This run uses the ASAP7 PDK with modified .lib files. The gates' delay, capacitance and power values were changed, so the results differ from those of the original ASAP7. The other PDK files (.lef, .gds, wire RC) are unchanged.

## config.mk

```make
export PLATFORM = asap7
export DESIGN_NAME = div_arbiter
export DESIGN_NICKNAME = d
export VERILOG_FILES = /design/src/rtl/div_ctrl_pkg.sv /design/src/rtl/rr_arbiter.sv /design/src/rtl/div_arbiter.sv
export SDC_FILE = /design/constraint.sdc
export NUM_CORES = 1
export LEC_CHECK = 0
export CAP_MARGIN = 20
export CORE_MARGIN = 0.5
export CORE_UTILIZATION = 23
export CORNER = TC
export CTS_CLUSTER_SIZE = 12
export DETAILED_ROUTE_END_ITERATION = 8
export DONT_BUFFER_PORTS = 1
export HOLD_SLACK_MARGIN = 12.0
export PLACE_DENSITY = 0.46
export SYNTH_ARGS = -nofsm -noshare
export SYNTH_HDL_FRONTEND = slang
export SYNTH_SLANG_ARGS = --single-unit
export TC_NLDM_LIB_FILES = /design/modified/asap7sc7p5t_AO_RVT_TT_nldm_211120.lib /design/modified/asap7sc7p5t_INVBUF_RVT_TT_nldm_220122.lib /design/modified/asap7sc7p5t_OA_RVT_TT_nldm_211120.lib /design/modified/asap7sc7p5t_SIMPLE_RVT_TT_nldm_211120.lib /design/modified/asap7sc7p5t_SEQ_RVT_TT_nldm_220123.lib
```

## constraint.sdc

```tcl
# times in ps, capacitances in fF
create_clock -name CLOCK -period 795 [get_ports CLOCK]
set_clock_uncertainty 20 [all_clocks]
set_input_delay 159 -clock CLOCK [delete_from_list [all_inputs] [get_ports CLOCK]]
set_output_delay 159 -clock CLOCK [all_outputs]
set_load 1 [all_outputs]
```

## src/rtl/div_ctrl_pkg.sv

```systemverilog
// Shared types and constants for the divider arbiter.
// Contents: the controller state enum, the data width, the saturation
// quotients returned on divide-by-zero, and the default WAIT timeout.
package div_ctrl_pkg;

   localparam int unsigned DATA_W          = 32;
   localparam int unsigned DEFAULT_TIMEOUT = 32;

   // Saturated quotients for x/0, chosen by the sign of the dividend
   localparam logic [DATA_W-1:0] SAT_POS = 32'h7FFF_FFFF;
   localparam logic [DATA_W-1:0] SAT_NEG = 32'h8000_0001;

   typedef enum logic [1:0] {
      IDLE,
      ISSUE,
      WAIT,
      DONE
   } state_t;

endpackage

```

## src/rtl/rr_arbiter.sv

```systemverilog
// Combinational round-robin arbiter.
// Ports:
//   req   - request vector
//   ptr   - index where the search starts (wraps upward)
//   grant - one-hot winner, zero when no request
//   idx   - binary index of the winner
//   valid - at least one request is set
module rr_arbiter #(
   parameter int unsigned N = 4
) (
   input  logic [N-1:0]         req,
   input  logic [$clog2(N)-1:0] ptr,
   output logic [N-1:0]         grant,
   output logic [$clog2(N)-1:0] idx,
   output logic                 valid
);

   localparam int unsigned IW = $clog2(N);

   // First set bit at or after ptr, wrapping around
   always_comb begin
      int unsigned j;
      logic [IW-1:0] jj;
      grant = '0;
      idx   = '0;
      valid = 1'b0;
      j     = 0;
      jj    = '0;
      for (int unsigned off = 0; off < N; off++) begin
         j  = (32'(ptr) + off) % N;
         jj = IW'(j);
         if (!valid && req[jj]) begin
            valid     = 1'b1;
            grant[jj] = 1'b1;
            idx       = jj;
         end
      end
   end

endmodule

```

## src/rtl/div_arbiter.sv

```systemverilog
// Shares one sequential signed divider among N_REQ requesters.
// Ports:
//   CLOCK, RESET_N             - clock, async active-low reset
//   REQ, REQ_TOP, REQ_DIVISOR  - per-requester request level and operands
//   GRANT                      - one-hot requester being served
//   RESP_VALID, RESP_QUOTIENT,
//   RESP_ERR                   - one-cycle result pulse, quotient, error flag
//   BUSY                       - controller not idle
//   DIV_TOP, DIV_DIVISOR,
//   DIV_START                  - operands and start pulse to the divider
//   DIV_QUOTIENT, DIV_FINISH   - divider result and done level
module div_arbiter
   import div_ctrl_pkg::*;
#(
   parameter int unsigned N_REQ   = 4,
   parameter int unsigned TIMEOUT = DEFAULT_TIMEOUT
) (
   input  logic                    CLOCK,
   input  logic                    RESET_N,
   input  logic [N_REQ-1:0]        REQ,
   input  logic [DATA_W*N_REQ-1:0] REQ_TOP,
   input  logic [DATA_W*N_REQ-1:0] REQ_DIVISOR,
   output logic [N_REQ-1:0]        GRANT,
   output logic [N_REQ-1:0]        RESP_VALID,
   output logic [DATA_W-1:0]       RESP_QUOTIENT,
   output logic                    RESP_ERR,
   output logic                    BUSY,
   output logic [DATA_W-1:0]       DIV_TOP,
   output logic [DATA_W-1:0]       DIV_DIVISOR,
   output logic                    DIV_START,
   input  logic [DATA_W-1:0]       DIV_QUOTIENT,
   input  logic                    DIV_FINISH
);

   localparam int unsigned IW = $clog2(N_REQ);
   localparam int unsigned CW = $clog2(TIMEOUT + 1);

   state_t          state, state_d;
   logic [IW-1:0]   ptr, ptr_d;     // next search start index
   logic [IW-1:0]   widx, widx_d;   // index of the current winner
   logic [CW-1:0]   cnt, cnt_d;     // WAIT cycles elapsed
   logic [N_REQ-1:0] grant_d, rv_d;
   logic [DATA_W-1:0] quot_d, top_d, dvs_d;
   logic            err_d, busy_d, start_d;

   logic [N_REQ-1:0] arb_grant;
   logic [IW-1:0]    arb_idx;
   logic             arb_valid;

   logic [DATA_W-1:0] top_arr [N_REQ];
   logic [DATA_W-1:0] div_arr [N_REQ];
   logic [DATA_W-1:0] sel_top, sel_div;
   logic              div_wide;

   rr_arbiter #(.N(N_REQ)) u_arb (
      .req   (REQ),
      .ptr   (ptr),
      .grant (arb_grant),
      .idx   (arb_idx),
      .valid (arb_valid)
   );

   // Unpack the requester operand buses
   for (genvar g = 0; g < N_REQ; g++) begin : g_unpack
      assign top_arr[g] = REQ_TOP[g*DATA_W +: DATA_W];
      assign div_arr[g] = REQ_DIVISOR[g*DATA_W +: DATA_W];
   end

   assign sel_top  = top_arr[widx];
   assign sel_div  = div_arr[widx];
   // The divider only accepts divisors representable in 16 signed bits
   assign div_wide = (sel_div[31:16] != {16{sel_div[15]}});

   // Next-state and next-output logic
   always_comb begin
      state_d = state;
      ptr_d   = ptr;
      widx_d  = widx;
      cnt_d   = cnt;
      grant_d = GRANT;
      rv_d    = '0;
      quot_d  = RESP_QUOTIENT;
      err_d   = RESP_ERR;
      top_d   = DIV_TOP;
      dvs_d   = DIV_DIVISOR;
      start_d = 1'b0;
      case (state)
         IDLE: begin
            if (arb_valid) begin
               state_d = ISSUE;
               grant_d = arb_grant;
               widx_d  = arb_idx;
            end
         end
         ISSUE: begin
            top_d = sel_top;
            dvs_d = sel_div;
            cnt_d = '0;
            if (sel_div == '0) begin
               state_d = DONE;
               rv_d    = GRANT;
               err_d   = 1'b1;
               quot_d  = sel_top[DATA_W-1] ? SAT_NEG : SAT_POS;
            end else if (div_wide) begin
               state_d = DONE;
               rv_d    = GRANT;
               err_d   = 1'b1;
               quot_d  = '0;
            end else begin
               start_d = 1'b1;
               state_d = WAIT;
            end
         end
         WAIT: begin
            // First WAIT cycle may still see the previous operation's finish
            if (cnt != '0 && DIV_FINISH) begin
               state_d = DONE;
               rv_d    = GRANT;
               err_d   = 1'b0;
               quot_d  = DIV_QUOTIENT;
            end else if (cnt == CW'(TIMEOUT - 1)) begin
               state_d = DONE;
               rv_d    = GRANT;
               err_d   = 1'b1;
               quot_d  = '0;
            end else begin
               cnt_d = cnt + CW'(1);
            end
         end
         DONE: begin
            state_d = IDLE;
            grant_d = '0;
            ptr_d   = (widx == IW'(N_REQ - 1)) ? '0 : widx + IW'(1);
         end
         default: state_d = IDLE;
      endcase
      busy_d = (state_d != IDLE);
   end

   // State and registered outputs
   always_ff @(posedge CLOCK or negedge RESET_N) begin
      if (!RESET_N) begin
         state         <= IDLE;
         ptr           <= '0;
         widx          <= '0;
         cnt           <= '0;
         GRANT         <= '0;
         RESP_VALID    <= '0;
         RESP_QUOTIENT <= '0;
         RESP_ERR      <= 1'b0;
         BUSY          <= 1'b0;
         DIV_TOP       <= '0;
         DIV_DIVISOR   <= '0;
         DIV_START     <= 1'b0;
      end else begin
         state         <= state_d;
         ptr           <= ptr_d;
         widx          <= widx_d;
         cnt           <= cnt_d;
         GRANT         <= grant_d;
         RESP_VALID    <= rv_d;
         RESP_QUOTIENT <= quot_d;
         RESP_ERR      <= err_d;
         BUSY          <= busy_d;
         DIV_TOP       <= top_d;
         DIV_DIVISOR   <= dvs_d;
         DIV_START     <= start_d;
      end
   end

endmodule

```

## asap7_excerpts/config.mk

```make
# Excerpt of asap7/config.mk
# A value set with ?= is a default, which the design's own settings replace.
export DONT_USE_CELLS          = *x1p*_ASAP7* *xp*_ASAP7*
export DONT_USE_CELLS          += SDF* ICG*
export MIN_ROUTING_LAYER       ?= M2
export MIN_CLK_ROUTING_LAYER   ?= M4
export MAX_ROUTING_LAYER       ?= M7
```

## asap7_excerpts/tech.lef

```lef
# Excerpt of asap7/lef/asap7_tech_1x_201209.lef
LAYER M1
  TYPE ROUTING ;
  DIRECTION VERTICAL ;
  PITCH 0.036 ;
  WIDTH 0.018 ;
END M1
LAYER M2
  TYPE ROUTING ;
  DIRECTION HORIZONTAL ;
  WIDTH 0.018 ;
  PITCH 0.045 0.036 ;
END M2
LAYER M3
  TYPE ROUTING ;
  DIRECTION VERTICAL ;
  PITCH 0.036 ;
  WIDTH 0.018 ;
END M3
LAYER M4
  TYPE ROUTING ;
  DIRECTION HORIZONTAL ;
  PITCH 0.048 ;
  WIDTH 0.024 ;
END M4
LAYER M5
  TYPE ROUTING ;
  DIRECTION VERTICAL ;
  PITCH 0.048 ;
  WIDTH 0.024 ;
END M5
LAYER M6
  TYPE ROUTING ;
  DIRECTION HORIZONTAL ;
  PITCH 0.064 ;
  WIDTH 0.032 ;
END M6
LAYER M7
  TYPE ROUTING ;
  DIRECTION VERTICAL ;
  PITCH 0.064 ;
  WIDTH 0.032 ;
  TYPE ROUTING ;
  DIRECTION VERTICAL ;
END M7
# Excerpt of asap7/lef/asap7sc7p5t_28_R_1x_220121a.lef
SITE asap7sc7p5t
  CLASS CORE ;
  SIZE 0.054 BY 0.270 ;
END asap7sc7p5t
```

## asap7_excerpts/setRC.tcl

```tcl
# Excerpt of asap7/setRC.tcl
# kohm/um and fF/um, for estimates until the routed wires are extracted.
set_layer_rc -layer M2 -resistance 4.62311E-02 -capacitance 1.84542E-01
set_layer_rc -layer M3 -resistance 3.63251E-02 -capacitance 1.53955E-01
set_layer_rc -layer M4 -resistance 2.03083E-02 -capacitance 1.89434E-01
set_layer_rc -layer M5 -resistance 1.93005E-02 -capacitance 1.71593E-01
set_layer_rc -layer M6 -resistance 1.18619E-02 -capacitance 1.76146E-01
set_layer_rc -layer M7 -resistance 1.25311E-02 -capacitance 1.47030E-01
set_wire_rc -signal -resistance 3.23151E-02 -capacitance 1.73323E-01
set_wire_rc -clock -resistance 5.13971E-02 -capacitance 1.44549E-01
```

## asap7_excerpts/modified/cells.lib

```liberty
/* Modified .lib (not the original ASAP7 values) */
/* An excerpt, not the whole library; the values are the modified ones that the flow read. It holds,
   for a selection of cell families, the type with the most total area after synthesis of run 1.
   Some cells of the worst setup path after layout of run 1 are included. Some of that path's arcs
   have their delay table, with only the index points near the path's slews and loads. Where several
   tables fit an arc's edges, the slowest sets its delay; tables that set no delay on this path are
   left out. Further tables are examples, with their first few index points only. Units and nominal
   conditions, the same in each file, are given once. Everything else is left out. */
/* /design/modified/asap7sc7p5t_AO_RVT_TT_nldm_211120.lib (modified) */
library (asap7sc7p5t_AO_RVT_TT_nldm_211120) {
  delay_model : table_lookup;
  capacitive_load_unit (1,ff);
  leakage_power_unit : "1pW";
  time_unit : "1ps";
  voltage_unit : "1V";
  nom_voltage : 0.7;
  lu_table_template (delay_template_7x7_x1) {
    variable_1 : input_net_transition;
    variable_2 : total_output_net_capacitance;
  }
  power_lut_template (power_template_7x7_x1) {
    variable_1 : input_transition_time;
    variable_2 : total_output_net_capacitance;
  }
  cell (AO21x1_ASAP7_75t_R) {
    area : 0.08748;
    leakage_power () {
      value : 64.3065;
    }
    pin (Y) {
      direction : output;
      function : "(A1 * A2) + (B)";
      internal_power () {
        related_pin : "B";
        when : "(!A1 * !A2)";
        rise_power (power_template_7x7_x1) {
          index_1 ("5, 10, 20");
          index_2 ("0.72, 1.44");
          values ( \
            "0.108147, 0.112485", \
            "0.103696, 0.107789", \
            "0.0993345, 0.102784" \
          );
        }
      }
    }
    pin (A1) {
      direction : input;
      capacitance : 0.394778;
    }
    pin (A2) {
      direction : input;
      capacitance : 0.404714;
    }
    pin (B) {
      direction : input;
      capacitance : 0.405223;
    }
  }
  cell (AO32x1_ASAP7_75t_R) {
    area : 0.11664;
    pin (Y) {
      direction : output;
      function : "(A1 * A2 * A3) + (B1 * B2)";
      timing () {
        related_pin : "B1";
        timing_sense : positive_unate;
        timing_type : combinational;
        when : "(A1 * A2 * !A3 * B2)";
        cell_fall (delay_template_7x7_x1) {
          index_1 ("20, 40");
          index_2 ("0.72, 1.44, 2.88");
          values ( \
            "33.4369, 36.9775, 42.8723", \
            "40.1596, 43.6859, 49.4909" \
          );
        }
      }
    }
    pin (A1) {
      direction : input;
      capacitance : 0.356703;
    }
    pin (A2) {
      direction : input;
      capacitance : 0.295979;
    }
    pin (A3) {
      direction : input;
      capacitance : 0.330382;
    }
    pin (B1) {
      direction : input;
      capacitance : 0.314566;
    }
    pin (B2) {
      direction : input;
      capacitance : 0.284804;
    }
  }
}
/* /design/modified/asap7sc7p5t_INVBUF_RVT_TT_nldm_220122.lib (modified) */
library (asap7sc7p5t_INVBUF_RVT_TT_nldm_211120) {
  lu_table_template (delay_template_7x7_x1) {
    variable_1 : input_net_transition;
    variable_2 : total_output_net_capacitance;
  }
  cell (BUFx16f_ASAP7_75t_R) {
    area : 0.32076;
    pin (Y) {
      direction : output;
      function : "A";
      timing () {
        related_pin : "A";
        timing_sense : positive_unate;
        timing_type : combinational;
        cell_rise (delay_template_7x7_x1) {
          index_1 ("20, 40");
          index_2 ("11.52, 23.04");
          values ( \
            "43.0793, 49.7853", \
            "53.2078, 59.9524" \
          );
        }
      }
    }
    pin (A) {
      direction : input;
      capacitance : 2.34187;
    }
  }
  cell (BUFx2_ASAP7_75t_R) {
    area : 0.0729;
    leakage_power () {
      value : 118.691;
    }
    pin (Y) {
      direction : output;
      function : "A";
    }
    pin (A) {
      direction : input;
      capacitance : 0.534279;
    }
  }
  cell (INVx1_ASAP7_75t_R) {
    area : 0.04374;
    leakage_power () {
      value : 26.6026;
    }
    pin (Y) {
      direction : output;
      function : "!A";
      timing () {
        related_pin : "A";
        timing_sense : negative_unate;
        timing_type : combinational;
        cell_rise (delay_template_7x7_x1) {
          index_1 ("5, 10");
          index_2 ("0.72, 1.44, 2.88");
          values ( \
            "6.69994, 9.54601, 15.1082", \
            "8.43838, 11.2674, 16.7935" \
          );
        }
      }
    }
    pin (A) {
      direction : input;
      capacitance : 0.42775;
    }
  }
}
/* /design/modified/asap7sc7p5t_OA_RVT_TT_nldm_211120.lib (modified) */
library (asap7sc7p5t_OA_RVT_TT_nldm_211120) {
  lu_table_template (delay_template_7x7_x1) {
    variable_1 : input_net_transition;
    variable_2 : total_output_net_capacitance;
  }
  power_lut_template (power_template_7x7_x1) {
    variable_1 : input_transition_time;
    variable_2 : total_output_net_capacitance;
  }
  cell (OA211x2_ASAP7_75t_R) {
    area : 0.11664;
    leakage_power () {
      value : 72.8852;
    }
    pin (Y) {
      direction : output;
      function : "(A1 * B * C) + (A2 * B * C)";
      internal_power () {
        related_pin : "C";
        when : "(!A1 * A2 * B)";
        rise_power (power_template_7x7_x1) {
          index_1 ("5, 10, 20");
          index_2 ("1.44, 2.88");
          values ( \
            "0.131365, 0.13568", \
            "0.129989, 0.134401", \
            "0.129009, 0.133083" \
          );
        }
      }
    }
    pin (A1) {
      direction : input;
      capacitance : 0.468568;
    }
    pin (A2) {
      direction : input;
      capacitance : 0.496232;
    }
    pin (B) {
      direction : input;
      capacitance : 0.37806;
    }
    pin (C) {
      direction : input;
      capacitance : 0.388276;
    }
  }
  cell (OA31x2_ASAP7_75t_R) {
    area : 0.2187;
    pin (Y) {
      direction : output;
      function : "(A1 * B1) + (A2 * B1) + (A3 * B1)";
      timing () {
        related_pin : "A3";
        timing_sense : positive_unate;
        timing_type : combinational;
        cell_rise (delay_template_7x7_x1) {
          index_1 ("10, 20, 40");
          index_2 ("1.44, 2.88, 5.76");
          values ( \
            "42.2688, 48.5427, 59.1219", \
            "47.0338, 53.2456, 63.8261", \
            "56.2613, 62.5315, 73.1234" \
          );
        }
      }
    }
    pin (A1) {
      direction : input;
      capacitance : 0.846486;
    }
    pin (A2) {
      direction : input;
      capacitance : 0.850864;
    }
    pin (A3) {
      direction : input;
      capacitance : 1.02109;
    }
    pin (B1) {
      direction : input;
      capacitance : 0.481728;
    }
  }
}
/* /design/modified/asap7sc7p5t_SIMPLE_RVT_TT_nldm_211120.lib (modified) */
library (asap7sc7p5t_SIMPLE_RVT_TT_nldm_211120) {
  lu_table_template (delay_template_7x7_x1) {
    variable_1 : input_net_transition;
    variable_2 : total_output_net_capacitance;
  }
  cell (AND2x2_ASAP7_75t_R) {
    area : 0.08748;
    leakage_power () {
      value : 77.8887;
    }
    pin (Y) {
      direction : output;
      function : "(A * B)";
      timing () {
        related_pin : "A";
        timing_sense : positive_unate;
        timing_type : combinational;
        cell_rise (delay_template_7x7_x1) {
          index_1 ("5, 10");
          index_2 ("1.44, 2.88, 5.76");
          values ( \
            "27.4702, 32.5357, 41.3365", \
            "29.1826, 34.2328, 43.0675" \
          );
        }
      }
    }
    pin (A) {
      direction : input;
      capacitance : 0.396327;
    }
    pin (B) {
      direction : input;
      capacitance : 0.431584;
    }
  }
  cell (NAND2x1_ASAP7_75t_R) {
    area : 0.08748;
    leakage_power () {
      value : 90.3231;
    }
    pin (Y) {
      direction : output;
      function : "(!A) + (!B)";
      timing () {
        related_pin : "A";
        timing_sense : negative_unate;
        timing_type : combinational;
        cell_fall (delay_template_7x7_x1) {
          index_1 ("20, 40");
          index_2 ("0.72, 1.44, 2.88");
          values ( \
            "14.0404, 17.346, 23.2158", \
            "17.4536, 21.528, 28.3894" \
          );
        }
      }
    }
    pin (A) {
      direction : input;
      capacitance : 1.01989;
    }
    pin (B) {
      direction : input;
      capacitance : 1.02004;
    }
  }
  cell (NOR2x1_ASAP7_75t_R) {
    area : 0.08748;
    leakage_power () {
      value : 70.574;
    }
    pin (Y) {
      direction : output;
      function : "(!A * !B)";
      timing () {
        related_pin : "A";
        timing_sense : negative_unate;
        timing_type : combinational;
        cell_rise (delay_template_7x7_x1) {
          index_1 ("5, 10, 20");
          index_2 ("0.72, 1.44, 2.88");
          values ( \
            "16.3332, 21.2707, 30.9977", \
            "18.9793, 23.9558, 33.7333", \
            "23.1806, 28.7182, 38.5481" \
          );
        }
      }
    }
    pin (A) {
      direction : input;
      capacitance : 0.931265;
    }
    pin (B) {
      direction : input;
      capacitance : 0.945977;
    }
  }
  cell (OR2x2_ASAP7_75t_R) {
    area : 0.08748;
    leakage_power () {
      value : 115.643;
    }
    pin (Y) {
      direction : output;
      function : "(A) + (B)";
    }
    pin (A) {
      direction : input;
      capacitance : 0.471247;
    }
    pin (B) {
      direction : input;
      capacitance : 0.484311;
    }
  }
  cell (OR4x1_ASAP7_75t_R) {
    area : 0.10206;
    pin (Y) {
      direction : output;
      function : "(A) + (B) + (C) + (D)";
      timing () {
        related_pin : "D";
        timing_sense : positive_unate;
        timing_type : combinational;
        cell_fall (delay_template_7x7_x1) {
          index_1 ("10, 20, 40");
          index_2 ("0.72, 1.44");
          values ( \
            "61.0491, 67.6233", \
            "64.0694, 70.6775", \
            "69.5971, 76.186" \
          );
        }
      }
    }
    pin (A) {
      direction : input;
      capacitance : 0.554443;
    }
    pin (B) {
      direction : input;
      capacitance : 0.513225;
    }
    pin (C) {
      direction : input;
      capacitance : 0.509433;
    }
    pin (D) {
      direction : input;
      capacitance : 0.527526;
    }
  }
  cell (TIEHIx1_ASAP7_75t_R) {
    area : 0.04374;
    leakage_power () {
      value : 0.596246;
    }
    pin (H) {
      direction : output;
      function : "1";
    }
  }
  cell (XOR2x2_ASAP7_75t_R) {
    area : 0.16038;
    leakage_power () {
      value : 153.149;
    }
    pin (Y) {
      direction : output;
      function : "(A * !B) + (!A * B)";
      timing () {
        related_pin : "A";
        timing_sense : positive_unate;
        timing_type : combinational;
        when : "!B";
        cell_rise (delay_template_7x7_x1) {
          index_1 ("5, 10");
          index_2 ("1.44, 2.88, 5.76");
          values ( \
            "22.8453, 26.7198, 33.36", \
            "24.0417, 27.9135, 34.5536" \
          );
        }
      }
    }
    pin (A) {
      direction : input;
      capacitance : 0.856378;
    }
    pin (B) {
      direction : input;
      capacitance : 0.903989;
    }
  }
}
/* /design/modified/asap7sc7p5t_SEQ_RVT_TT_nldm_220123.lib (modified) */
library (asap7sc7p5t_SEQ_RVT_TT_nldm_220123) {
  lu_table_template (delay_template_7x7) {
    variable_1 : input_net_transition;
    variable_2 : total_output_net_capacitance;
  }
  power_lut_template (passive_power_template_7x1) {
    variable_1 : input_transition_time;
  }
  cell (DFFASRHQNx1_ASAP7_75t_R) {
    area : 0.37908;
    leakage_power () {
      value : 239.501;
    }
    pin (QN) {
      direction : output;
      function : "IQN";
      timing () {
        related_pin : "CLK";
        timing_sense : non_unate;
        timing_type : rising_edge;
        cell_rise (delay_template_7x7) {
          index_1 ("20, 40");
          index_2 ("2.88, 5.76");
          values ( \
            "102.337, 122.928", \
            "110.475, 131.072" \
          );
        }
      }
    }
    pin (CLK) {
      direction : input;
      capacitance : 0.407351;
      internal_power () {
        when : "(!D * !RESETN * !SETN * !QN)";
        rise_power (passive_power_template_7x1) {
          index_1 ("5, 10, 20");
          values ( \
            "0.176229, 0.174311, 0.17109" \
          );
        }
      }
    }
    pin (D) {
      direction : input;
      capacitance : 0.494278;
    }
    pin (RESETN) {
      direction : input;
      capacitance : 0.651015;
    }
    pin (SETN) {
      direction : input;
      capacitance : 0.949916;
    }
    ff (IQN,IQNN) {
      clear : "!SETN";
      clocked_on : "CLK";
      next_state : "!D";
      preset : "!RESETN";
    }
  }
}
```

(results with the modified .lib)
* Word-level counts from Yosys, hierarchy flattened *
Cells that the tools add are included.

word-level totals
  register bits after elaboration = 119
  input port bits = 295
  output and inout port bits = 107
  word-level logic and storage cells = 127

operators by class
  add/subtract/negate cells = 5
  $lt $le $gt $ge = 9
  equality and inequality tests = 11
  mux-type cells = 65
  bitwise gates (word level) = 4
  reduce and logical (&&, ||, !) cells = 21

operators by type and width
  cell                                                                number
  two-way mux 32 bit                                                  9
  binary-select mux 32 bit (select 2 bit)                             2
  one-hot mux 32 bit (2 select lines)                                 1
  two-way mux 4 bit                                                   9
  logical NOT 32 bit                                                  1
  two-way mux 1 bit                                                   21
  two-way mux 2 bit                                                   8
  != test 16 bit                                                      1
  one-hot mux 4 bit (2 select lines)                                  2
  < comparator 2 x 3 -> 1 bit (second input constant)                 4
  two-way mux 6 bit                                                   2
  bitwise OR 4 bit                                                    3
  one-hot mux 6 bit (2 select lines)                                  1
  binary-select mux 1 bit (select 2 bit)                              4
  demux 1 bit (select 2 bit)                                          4
  greater-or-equal comparator 2 x 1 -> 1 bit (second input constant)  4
  logical AND 1 bit                                                   8
  one-hot mux 2 bit (4 select lines)                                  1
  adder 6 x 1 -> 6 bit (second input constant)                        1
  equality test 2 bit (second input constant)                         3
  equality test 6 x 5 -> 1 bit (second input constant)                1
  != test 2 bit (second input constant)                               3
  != test 3 bit (second input constant)                               2
  AND reduction 3 bit                                                 2
  11 further kinds                                                    18

* Logic depth before layout (Yosys ltp) *
Gate-level depths: netlist of run 1.

  depth in word-level cells = 15
  depth in mapped cells = 13
  gate-level depth less buffers = 8

* By module *
Synthesis of run 1 repeated with hierarchy kept, for this count alone.

unflattened totals
  cell total of the unflattened synthesis = 1228
  area total of the unflattened synthesis = 146.704 um2

by module, submodules not included
  module       instances  cells each  area an instance (um2)  sequential area each (um2)
  div_arbiter  1          1193        143.219                 45.111
  rr_arbiter   1          35          3.485                   0.000

* Least setup slack after synthesis of run 1 *
No wires, ideal clock.

  path type = reg-to-reg
  from = register widx[1]
  to = register RESP_QUOTIENT[10]
  setup time = 37.9 ps
  data arrival time = 669.9 ps
  required time = 737.1 ps
  setup slack = 67.2 ps
  stages on the path, launching flop included = 11
  buffers on the path = 4
  period minus slack after synthesis = 727.8 ps
  path through = DFFASRHQNx1 -> BUFx4f -> BUFx6f -> BUFx4f -> OA211x2 -> OR4x1 -> OR5x1 -> AO21x1 -> OAI22x1 -> BUFx2 -> OA31x2

on the way
  word-level cells in the longest chain between the ends = 7
  elaborated cells on any way between the ends = 14
  classes of those cells = eq/ne (2); mux (9); bitwise (1); reduce/logical (2)

ends and longest elaborated chain
  item                                                                                         line                                  text
  from (decl)                                                                                  div_arbiter.sv:40                     logic [IW-1:0] widx, widx_d;
  from (signal assigned)                                                                       div_arbiter.sv:158                    widx <= widx_d;
  NOT 2 -> 3 bit (implied by the code) (*)                                                     div_arbiter.sv:69, div_arbiter.sv:70
  binary-select mux 32 bit (select 2 bit) (on tied branches)                                   div_arbiter.sv:70, div_arbiter.sv:69
  two-way mux 32 bit (on tied branches) (2 in series)                                          div_arbiter.sv:70, div_arbiter.sv:69
  != test 16 bit, or another cell as far along                                                 div_arbiter.sv:72                     assign div_wide = (sel_div[31:16] != {16{sel_div[15]}});
  != test 3 bit (no line) / two-way mux 32 bit (equally long branches)                         -
  AND reduction 3 bit (no line) / one-hot mux 32 bit (2 select lines) (equally long branches)  -
  to (signal assigned)                                                                         div_arbiter.sv:162                    RESP_QUOTIENT <= quot_d;
  to (decl)                                                                                    div_arbiter.sv:25                     output logic [DATA_W-1:0] RESP_QUOTIENT,

Every way passes the cells marked *; elsewhere a longest branch is shown, timed or not. The select of a mux whose other input is x is not followed.
A chain may end at the register's enable or synchronous reset.

* Final worst setup path of run 1 *
  from = register widx[1]
  to = register RESP_QUOTIENT[14]

Same word-level chain as after synthesis.

* Cells and area after synthesis of run 1, for the excerpt's cell types *
cells by type
  cell                           number  area (um2)
  DFFASRHQNx1                    119     45.111
  AO21x1                         129     11.285
  OA211x2                        93      10.848
  AND2x2                         106     9.273
  NAND2x1                        100     8.748
  BUFx2                          112     8.165
  INVx1                          178     7.786
  OA31x2                         30      6.561
  OR2x2                          45      3.937
  NOR2x1                         21      1.837
  OR4x1                          9       0.919
  AO32x1                         4       0.467
  XOR2x2                         1       0.160
  TIEHIx1                        1       0.044
  types not in the excerpt (21)  120     13.691
  total                          1068    128.829

* Worst setup path after layout of run 1, arc by arc *
Loads are pin plus wire capacitance. Wire resistance can move a delay away from a plain table lookup.

start of the path
  path type = reg-to-reg
  clock arrival at the launching flip-flop = 152.3 ps

arc by arc
  cell         pins       edge in and out  input wire delay (ps)  input slew (ps)  fanout  load capacitance (fF)  cell delay (ps)
  DFFASRHQNx1  CLK to QN  rise to rise     0.0                    23.9             4       3.95                   111.5
  BUFx3        A to Y     rise to rise     0.2                    72.2             1       2.48                   58.6
  BUFx24       A to Y     rise to rise     0.2                    24.2             20      19.52                  54.2
  NAND2x1      A to Y     rise to fall     5.4                    36.0             1       0.57                   15.9
  OA211x2      B to Y     fall to fall     0.0                    13.7             3       2.81                   66.9
  OR4x1        D to Y     fall to fall     0.2                    33.4             1       1.29                   72.9
  OR5x1        B to Y     fall to fall     0.2                    29.6             2       1.31                   79.8
  AO32x1       B1 to Y    fall to fall     0.1                    33.4             1       1.20                   40.3
  OAI22x1      B2 to Y    fall to rise     0.1                    15.6             1       1.24                   28.1
  BUFx6f       A to Y     rise to rise     0.1                    38.8             5       10.92                  52.4
  BUFx3        A to Y     rise to rise     4.6                    42.1             1       2.75                   49.8
  BUFx16f      A to Y     rise to rise     0.4                    23.8             7       8.13                   42.9
  OA31x2       A3 to Y    rise to rise     0.9                    19.7             1       0.61                   43.3

end of the path
  data arrival time = 881.5 ps
  required time = 898.0 ps
  setup slack = 16.5 ps

(results with the modified .lib)
==> out/qor.csv, run 1 <==
stage;metric;value;unit
place;Buffers on Ports;0;
synthesis;syn_area_per_cell;0.121;um^2
clock_tree;CTS Buf Count;17;
pwr;maximum ir drop on the vdd rail;0.00157;V
critical_path;RR Startpoint;widx[1];
global_routing;vias in the first global route;8956;
clock_tree;CTS tree;done;
final_layout;leading cell type in the layout, fill and taps excluded;INVx1;
final_layout;Filler Cell Count;2559;
global_routing;first-pass GRT wire length;5.31;mm
timing;Hold Violations, Final;0;
pwr;Power Internal;681;uW
place;DP HPWL;2.81;mm
die;initial core utilization;0.232;
clock_tree;Bufs on Longest Clock Path;2;
timing;final worst slack;16.5;ps
synthesis;instance count of the mapped netlist;1068;
die;Die Span Y;24.7;um
critical_path;Most common cell on crit path;BUFx3;
route;detailed-route wire length;3.82;mm
place;placement-stage cell area;132;um^2
job;Max Cap Viol;0;
final_layout;fin area;143;um^2
pwr;Flop pwr share;0.204;
timing;Min Hold Slack;22.7;ps
global_routing;gr usage total;0.0727;
critical_path;Cell Chain, Critical Path;BUFx3 -> BUFx24 -> NAND2x1 -> OA211x2 -> OR4x1 -> OR5x1 -> AO32x1 -> OAI22x1 -> BUFx6f -> BUFx3 -> BUFx16f -> OA31x2;
clock_tree;# H-tree levels;4;
synthesis;Seq cells post-synth;119;
timing;worst rel slew slack;0.186;
critical_path;startpoint types;register;
critical_path;CP Depth;12;
pwr;clock power share;0.200;
timing;post-layout min period;779;ps
final_layout;n_diodes;0;
route;DR WL M4;426;um
critical_path;worst r2r path cells;12;
final_layout;final-stage net count;1421;
final_layout;share of cells above drive strength 1;0.324;
pwr;Design Power;1.21;mW
run_status;status;finished, final reports clean;
die;Die Width;24.7;um
min_path;Hold EP;widx[1];
final_layout;area occupied by multi-input gates;66.4;um^2
min_path;hold depth;3;
synthesis;Netlist cell types;35;
clock_tree;CTS root buffer;BUFx8;
die;num ports;402;
critical_path;CP Buf/Inv Count;5;
route;DRC viols;0;
route;wl on M2;1.51;mm
clock_tree;Skew-Pair Late Insertion Delay;152;ps
synthesis;sequential fraction of the synthesis area;0.350;
final_layout;Layout area overhead;11.4;%
place;GPL Wtd Cong;0.578;
critical_path;slowest CP cell;DFFASRHQNx1;
critical_path;delay-heaviest family, CP;buffers and inverters;
die;core area;554;um^2
pwr;pwr/cell area;8410;mW/mm^2
clock_tree;clock transition at the registers of the reported paths;24;ps
route;antenna-violating nets left;0;
critical_path;worst endpoint required time;898;ps
timing;max-slew violations;0;
critical_path;kind of critical path;reg -> reg;
synthesis;YS warnings;1;
die;Cell Rows;87;
synthesis;synthesized cell area;129;um^2
global_routing;Congestion Overflow GR;0;
critical_path;RR Endpoint;RESP_QUOTIENT[14];
place;DP Worst Slack;21.5;ps
timing;Worst-Margin Slew;260;ps
timing;fin crit share;0.979;
route;DR WL/cell;2.91;um
die;die area;608;um^2
critical_path;FF-to-FF setup slack;16;ps
pwr;part of the power in combinational logic;0.596;
final_layout;leading cell types in the layout, fill and taps excluded;INVx1 (178), AO21x1 (129), DFFASRHQNx1 (119), TIEHIx1 (119), AND2x2 (106);
route;DR iter-0 viols;196;
route;via count;9591;
timing;Achievable Freq;1280;MHz
critical_path;crit-path max cell delay;111;ps
global_routing;largest net degree at the start of global routing;120;
critical_path;Arrival @ worst endpoint;882;ps
min_path;Worst Min Path Start;REQ[0];
clock_tree;Sinks on Clock Net;119;
critical_path;crit-path max FO;20;
route;DR vias/cell;7.30;
final_layout;Reg area;45.1;um^2
critical_path;CP endpoint kind;register;
route;drt pass-1 iters;4;
pwr;Switching Fraction;0.435;
route;top layer in use;M5;
min_path;hold crit path type;in -> reg;
pwr;Sw Pwr;525;uW
timing;setup TNS;0;ps
pwr;static leakage;69.9;nW
route;wire length on M3;1.62;mm
timing;Final setup violation count;0;
[cell families after synthesis]
family,share of synthesized area
other,0.000340
buffers and inverters,0.134
AO/OA/AOI/OAI,0.288
flip-flops,0.350
AND/OR/NAND/NOR,0.226
XOR/XNOR,0.00124
[sequential cells by signal, summed over array words and instances, names as in the netlist]
| name | count |
|---|---|
| ptr | 2 |
| widx | 2 |
| DIV_START | 1 |
| BUSY | 1 |
| RESP_VALID | 4 |
| RESP_QUOTIENT | 32 |
| RESP_ERR | 1 |
| GRANT | 4 |
| DIV_TOP | 32 |
| state | 2 |
| DIV_DIVISOR | 32 |
| cnt | 6 |
[synth_stat cells]
cell	number	area, um^2
INVx1	178	7.79
AO21x1	129	11.3
DFFASRHQNx1	119	45.1
BUFx2	112	8.16
AND2x2	106	9.27
NAND2x1	100	8.75
OA211x2	93	10.8
OR2x2	45	3.94
OA31x2	30	6.56
OAI21x1	29	3.38
OR3x1	22	1.92
NOR2x1	21	1.84
OAI22x1	10	1.46
OR4x1	9	0.919
AND3x1	8	0.700
BUFx3	7	0.612
OA21x2	7	0.714
OA22x2	7	1.02
OR5x1	7	0.816
BUFx4f	5	0.583
AO32x1	4	0.467
AOI21x1	4	0.467
AND5x1	3	0.350
AO221x1	2	0.292
AND4x1	1	0.102
AO22x1	1	0.131
AOI221x1	1	0.204
AOI22x1	1	0.146
BUFx6f	1	0.146
NAND2x2	1	0.146
NAND3x1	1	0.160
NOR3x1	1	0.160
OA222x2	1	0.175
TIEHIx1	1	0.0437
XOR2x2	1	0.160
[layout make-up]
type / count / share of cell area
multi-input cells: 645 / 0.463
flip-flops and latches: 119 / 0.314
inverters: 178 / 0.0544
repair buffers: 46 / 0.0496
clock buffers: 17 / 0.0370
tie cells: 119 / 0.0363
well taps: 174 / 0.0354
clock inverters: 15 / 0.0105
[metrics by stage]
| stage | util | cells |
|---|---|---|
| final | 0.259 | 1313 |
| after floorplan | - | 1186 |
| after global routing | 0.259 | 1313 |
| after CTS | 0.252 | 1293 |
| after detailed placement | 0.238 | 1251 |
| after global placement | 0.238 | 1251 |
[tightest hold or removal path: stages]
cell	delay (ps)
AO21x1	15
AO221x1	24
OAI21x1	18
[worst max-delay path by stage]
stage            start                end
2_1_floorplan  widx[1]  RESP_QUOTIENT[10]
3_3_place_gp   widx[1]  RESP_QUOTIENT[25]
3_5_place_dp   widx[1]  RESP_QUOTIENT[18]
4_1_cts        widx[1]  RESP_QUOTIENT[17]
5_1_grt        widx[1]  RESP_QUOTIENT[24]
6_report       widx[1]  RESP_QUOTIENT[14]
[per-layer routing]
| layer | vias to the layer above | GRT usage |
|---|---|---|
| M4 | 241 | 0.0443 |
| M7 | - | 0 |
| M1 | 3468 | - |
| M3 | 709 | 0.125 |
| M5 | 0 | 0.0373 |
| M2 | 5173 | 0.156 |
| M6 | 0 | 0 |
[power by group through the flow]
stage                     Combinational [mW]  Clock (mW)  Sequential, mW
after floorplan                        0.660           0           0.236
after CTS                              0.683       0.248           0.247
after detailed placement               0.675           0           0.250
final                                  0.719       0.241           0.246
after global placement                 0.669           0           0.251
after global routing                   0.769       0.255           0.253
[timing repair]
item                                    CTS  global route
hold buffers                             10             6
setup buffers                             0             5
hold endpoints to repair                125            25
endpoints found under the setup margin    0            16
Power figures use the tool's default switching activity.
==> run 2, diff against run 1 <==
--- a/config.mk
+++ b/config.mk
@@ -9,9 +9,11 @@
 export CORE_MARGIN = 0.5
 export CORE_UTILIZATION = 23
 export CORNER = TC
+export CTS_BUF_LIST = BUFx4_ASAP7_75t_R BUFx8_ASAP7_75t_R
 export CTS_CLUSTER_SIZE = 12
 export DETAILED_ROUTE_END_ITERATION = 8
 export DONT_BUFFER_PORTS = 1
+export GPL_TIMING_DRIVEN = 1
 export HOLD_SLACK_MARGIN = 12.0
 export PLACE_DENSITY = 0.46
 export SYNTH_ARGS = -nofsm -noshare
(results with the modified .lib)
==> run 2 against run 1 <==
  * Critical path depth unchanged
  * Power is 7.2% lower
  * Combinational power hardly changed
  * Sequential share of layout area increased by 0.64 points
  * Final cell count down 0.61%
  * Cell area decreased by 2.0%
  * Core utilization down 0.51 points
  * Critical endpoint is now RESP_QUOTIENT[15]
  * Highest routed layer unchanged
==> out/qor.csv, run 2 (synthesized netlist as in run 1, its figures left out) <==
stage;metric;value;unit;change
route;antenna-violating nets left;0;;unchanged
clock_tree;Sinks on Clock Net;119;;unchanged
global_routing;gr usage total;0.0723;;-0.000315
clock_tree;CTS root buffer;BUFx8;;
global_routing;Congestion Overflow GR;0;;unchanged
timing;Achievable Freq;1290;MHz;about the same
route;DR iter-0 viols;147;;-25%
final_layout;final-stage net count;1413;;-0.56%
critical_path;crit-path max FO;40;;+100%
min_path;Worst Min Path Start;REQ[3];;
job;Max Cap Viol;0;;unchanged
route;wl on M2;1.49;mm;-0.80%
die;initial core utilization;0.232;;unchanged
min_path;hold depth;3;;unchanged
route;drt pass-1 iters;4;;unchanged
critical_path;FF-to-FF setup slack;17;ps;about the same
final_layout;Layout area overhead;9.18;%;
critical_path;Cell Chain, Critical Path;BUFx6f -> BUFx16f -> NAND2x1 -> OA211x2 -> OA222x2 -> AND5x1 -> AO32x1 -> OAI22x1 -> BUFx6f -> BUFx8 -> NAND2x1 -> OA31x2;;
final_layout;non-filler instance count after layout;1305;;-0.61%
critical_path;delay-heaviest family, CP;buffers and inverters;;
clock_tree;CTS tree;done;;
clock_tree;Skew-Pair Late Insertion Delay;129;ps;-24 ps
final_layout;largest registers;DIV_DIVISOR: 32 flops, DIV_TOP: 32 flops, RESP_QUOTIENT: 32 flops;;
pwr;static leakage;66.0;nW;-5.6%
route;DR WL M4;441;um;+3.5%
critical_path;crit-path max cell delay;120;ps;+9 ps
place;Buffers on Ports;0;;unchanged
critical_path;RR Startpoint;widx[1];;
route;DRC viols;0;;unchanged
global_routing;first-pass GRT wire length;5.29;mm;-0.36%
die;Die Width;24.7;um;unchanged
global_routing;vias in the first global route;8935;;-0.23%
clock_tree;CTS Buf Count;17;;unchanged
final_layout;final core occ;0.254;;-0.00513
place;placement-stage cell area;132;um^2;unchanged
timing;unrepaired setup endpoints after global routing;yes;;
route;detailed-route wire length;3.81;mm;-0.26%
timing;Hold Violations, Final;0;;unchanged
route;DR WL/cell;2.92;um;+0.35%
timing;Final setup violation count;0;;unchanged
min_path;Hold EP;GRANT[3];;
critical_path;Arrival @ worst endpoint;859;ps;-22 ps
run_status;status;finished, final reports clean;;
final_layout;n_diodes;0;;unchanged
final_layout;fin area;141;um^2;-2.0%
critical_path;worst endpoint required time;877;ps;-21 ps
timing;Min Hold Slack;30.3;ps;+7.62 ps
place;DP Cell Count;1251;;unchanged
route;DR vias/cell;7.30;;-0.12%
timing;max-slew violations;0;;unchanged
pwr;pwr/cell area;7960;mW/mm^2;-5.3%
clock_tree;# H-tree levels;4;;unchanged
final_layout;leading cell type in the layout, fill and taps excluded;INVx1;;
clock_tree;Bufs on Longest Clock Path;2;;unchanged
place;GPL Wtd Cong;0.578;;unchanged
critical_path;RR Endpoint;RESP_QUOTIENT[15];;
die;core area;554;um^2;unchanged
critical_path;CP endpoint kind;register;;
timing;Worst-Margin Slew;262;ps;+1.75 ps
die;Die Span Y;24.7;um;unchanged
timing;fin crit share;0.978;;about the same
final_layout;leading cell types in the layout, fill and taps excluded;INVx1 (178), AO21x1 (129), DFFASRHQNx1 (119), TIEHIx1 (119), AND2x2 (106);;
pwr;maximum ir drop on the vdd rail;0.00135;V;-14%
place;DP HPWL;2.81;mm;unchanged
route;via count;9521;;-0.73%
timing;worst rel slew slack;0.181;;-0.00548
min_path;hold crit path type;in -> reg;;
timing;post-layout min period;778;ps;-0.708 ps
critical_path;worst r2r path cells;12;;unchanged
critical_path;startpoint types;register;;
clock_tree;clock transition at the registers of the reported paths;29;ps;+5 ps
critical_path;slowest CP cell;DFFASRHQNx1;;
critical_path;CP Buf/Inv Count;4;;-1
critical_path;kind of critical path;reg -> reg;;
die;die area;608;um^2;unchanged
final_layout;share of cells above drive strength 1;0.319;;-0.00478
global_routing;largest net degree at the start of global routing;120;;unchanged
route;wire length on M3;1.61;mm;-0.68%
die;num ports;402;;unchanged
critical_path;Crit. Startpoint;widx[1];;
die;Cell Rows;87;;unchanged
==> run 2: through the flow <==
stage	worst slack [ps]	total power [mW]	setup TNS [ps]
after global placement	30.7	0.919	0
after floorplan	67.2	0.895	0
after CTS	24.2	1.09	0
final	17.2	1.12	0
after global routing	-3.65	1.19	-20.2
after detailed placement	21.5	0.925	0
==> run 2: worst max path at each step <==
| stage | slack (ps) | cells past startpoint | end |
|---|---|---|---|
| after global placement | 31 | 9 | RESP_QUOTIENT[25] |
| after floorplan | 67 | 10 | RESP_QUOTIENT[10] |
| after global routing | -4 | 10 | RESP_QUOTIENT[10] |
| after CTS | 24 | 9 | RESP_QUOTIENT[17] |
| after detailed placement | 21 | 9 | RESP_QUOTIENT[18] |
| final | 17 | 12 | RESP_QUOTIENT[15] |
==> run 2: layout make-up <==
type                    count  area, um^2
clock buffers              17        2.97
clock inverters            15        1.50
fillers                  2560         414
inverters                 178        7.80
multi-input cells         645        66.4
flip-flops and latches    119        45.1
well taps                 174        5.07
tie cells                 119        5.21
repair buffers             38        6.60
==> run 2: where the power goes <==
| group | total (mW) | leakage (nW) | switching, mW | internal [mW] |
|---|---|---|---|---|
| clock network | 0.156 | 4.50 | 0.0765 | 0.0791 |
| logic | 0.718 | 44.6 | 0.384 | 0.333 |
| registers | 0.246 | 16.9 | 0.0491 | 0.197 |
==> run 2: layer usage <==
metal | part of all wire | vias up | global-route usage
M7 | 0 | - | 0
M6 | 0 | 0 | 0
M5 | 0.071 | 0 | 0.0361
M4 | 0.12 | 238 | 0.0462
M3 | 0.42 | 699 | 0.124
M2 | 0.39 | 5132 | 0.154
M1 | - | 3452 | -
==> run 2: what timing repair did <==
item,4_1_cts,5_1_grt
setup endpoints to repair,0,17
hold buffers,5,1
setup buffers,0,7
endpoints found under the hold margin,122,21
==> run 2: tightest hold or removal path: stages <==
cell and delay [ps]:
INVx1 7, AO221x1 21, OAI21x1 14
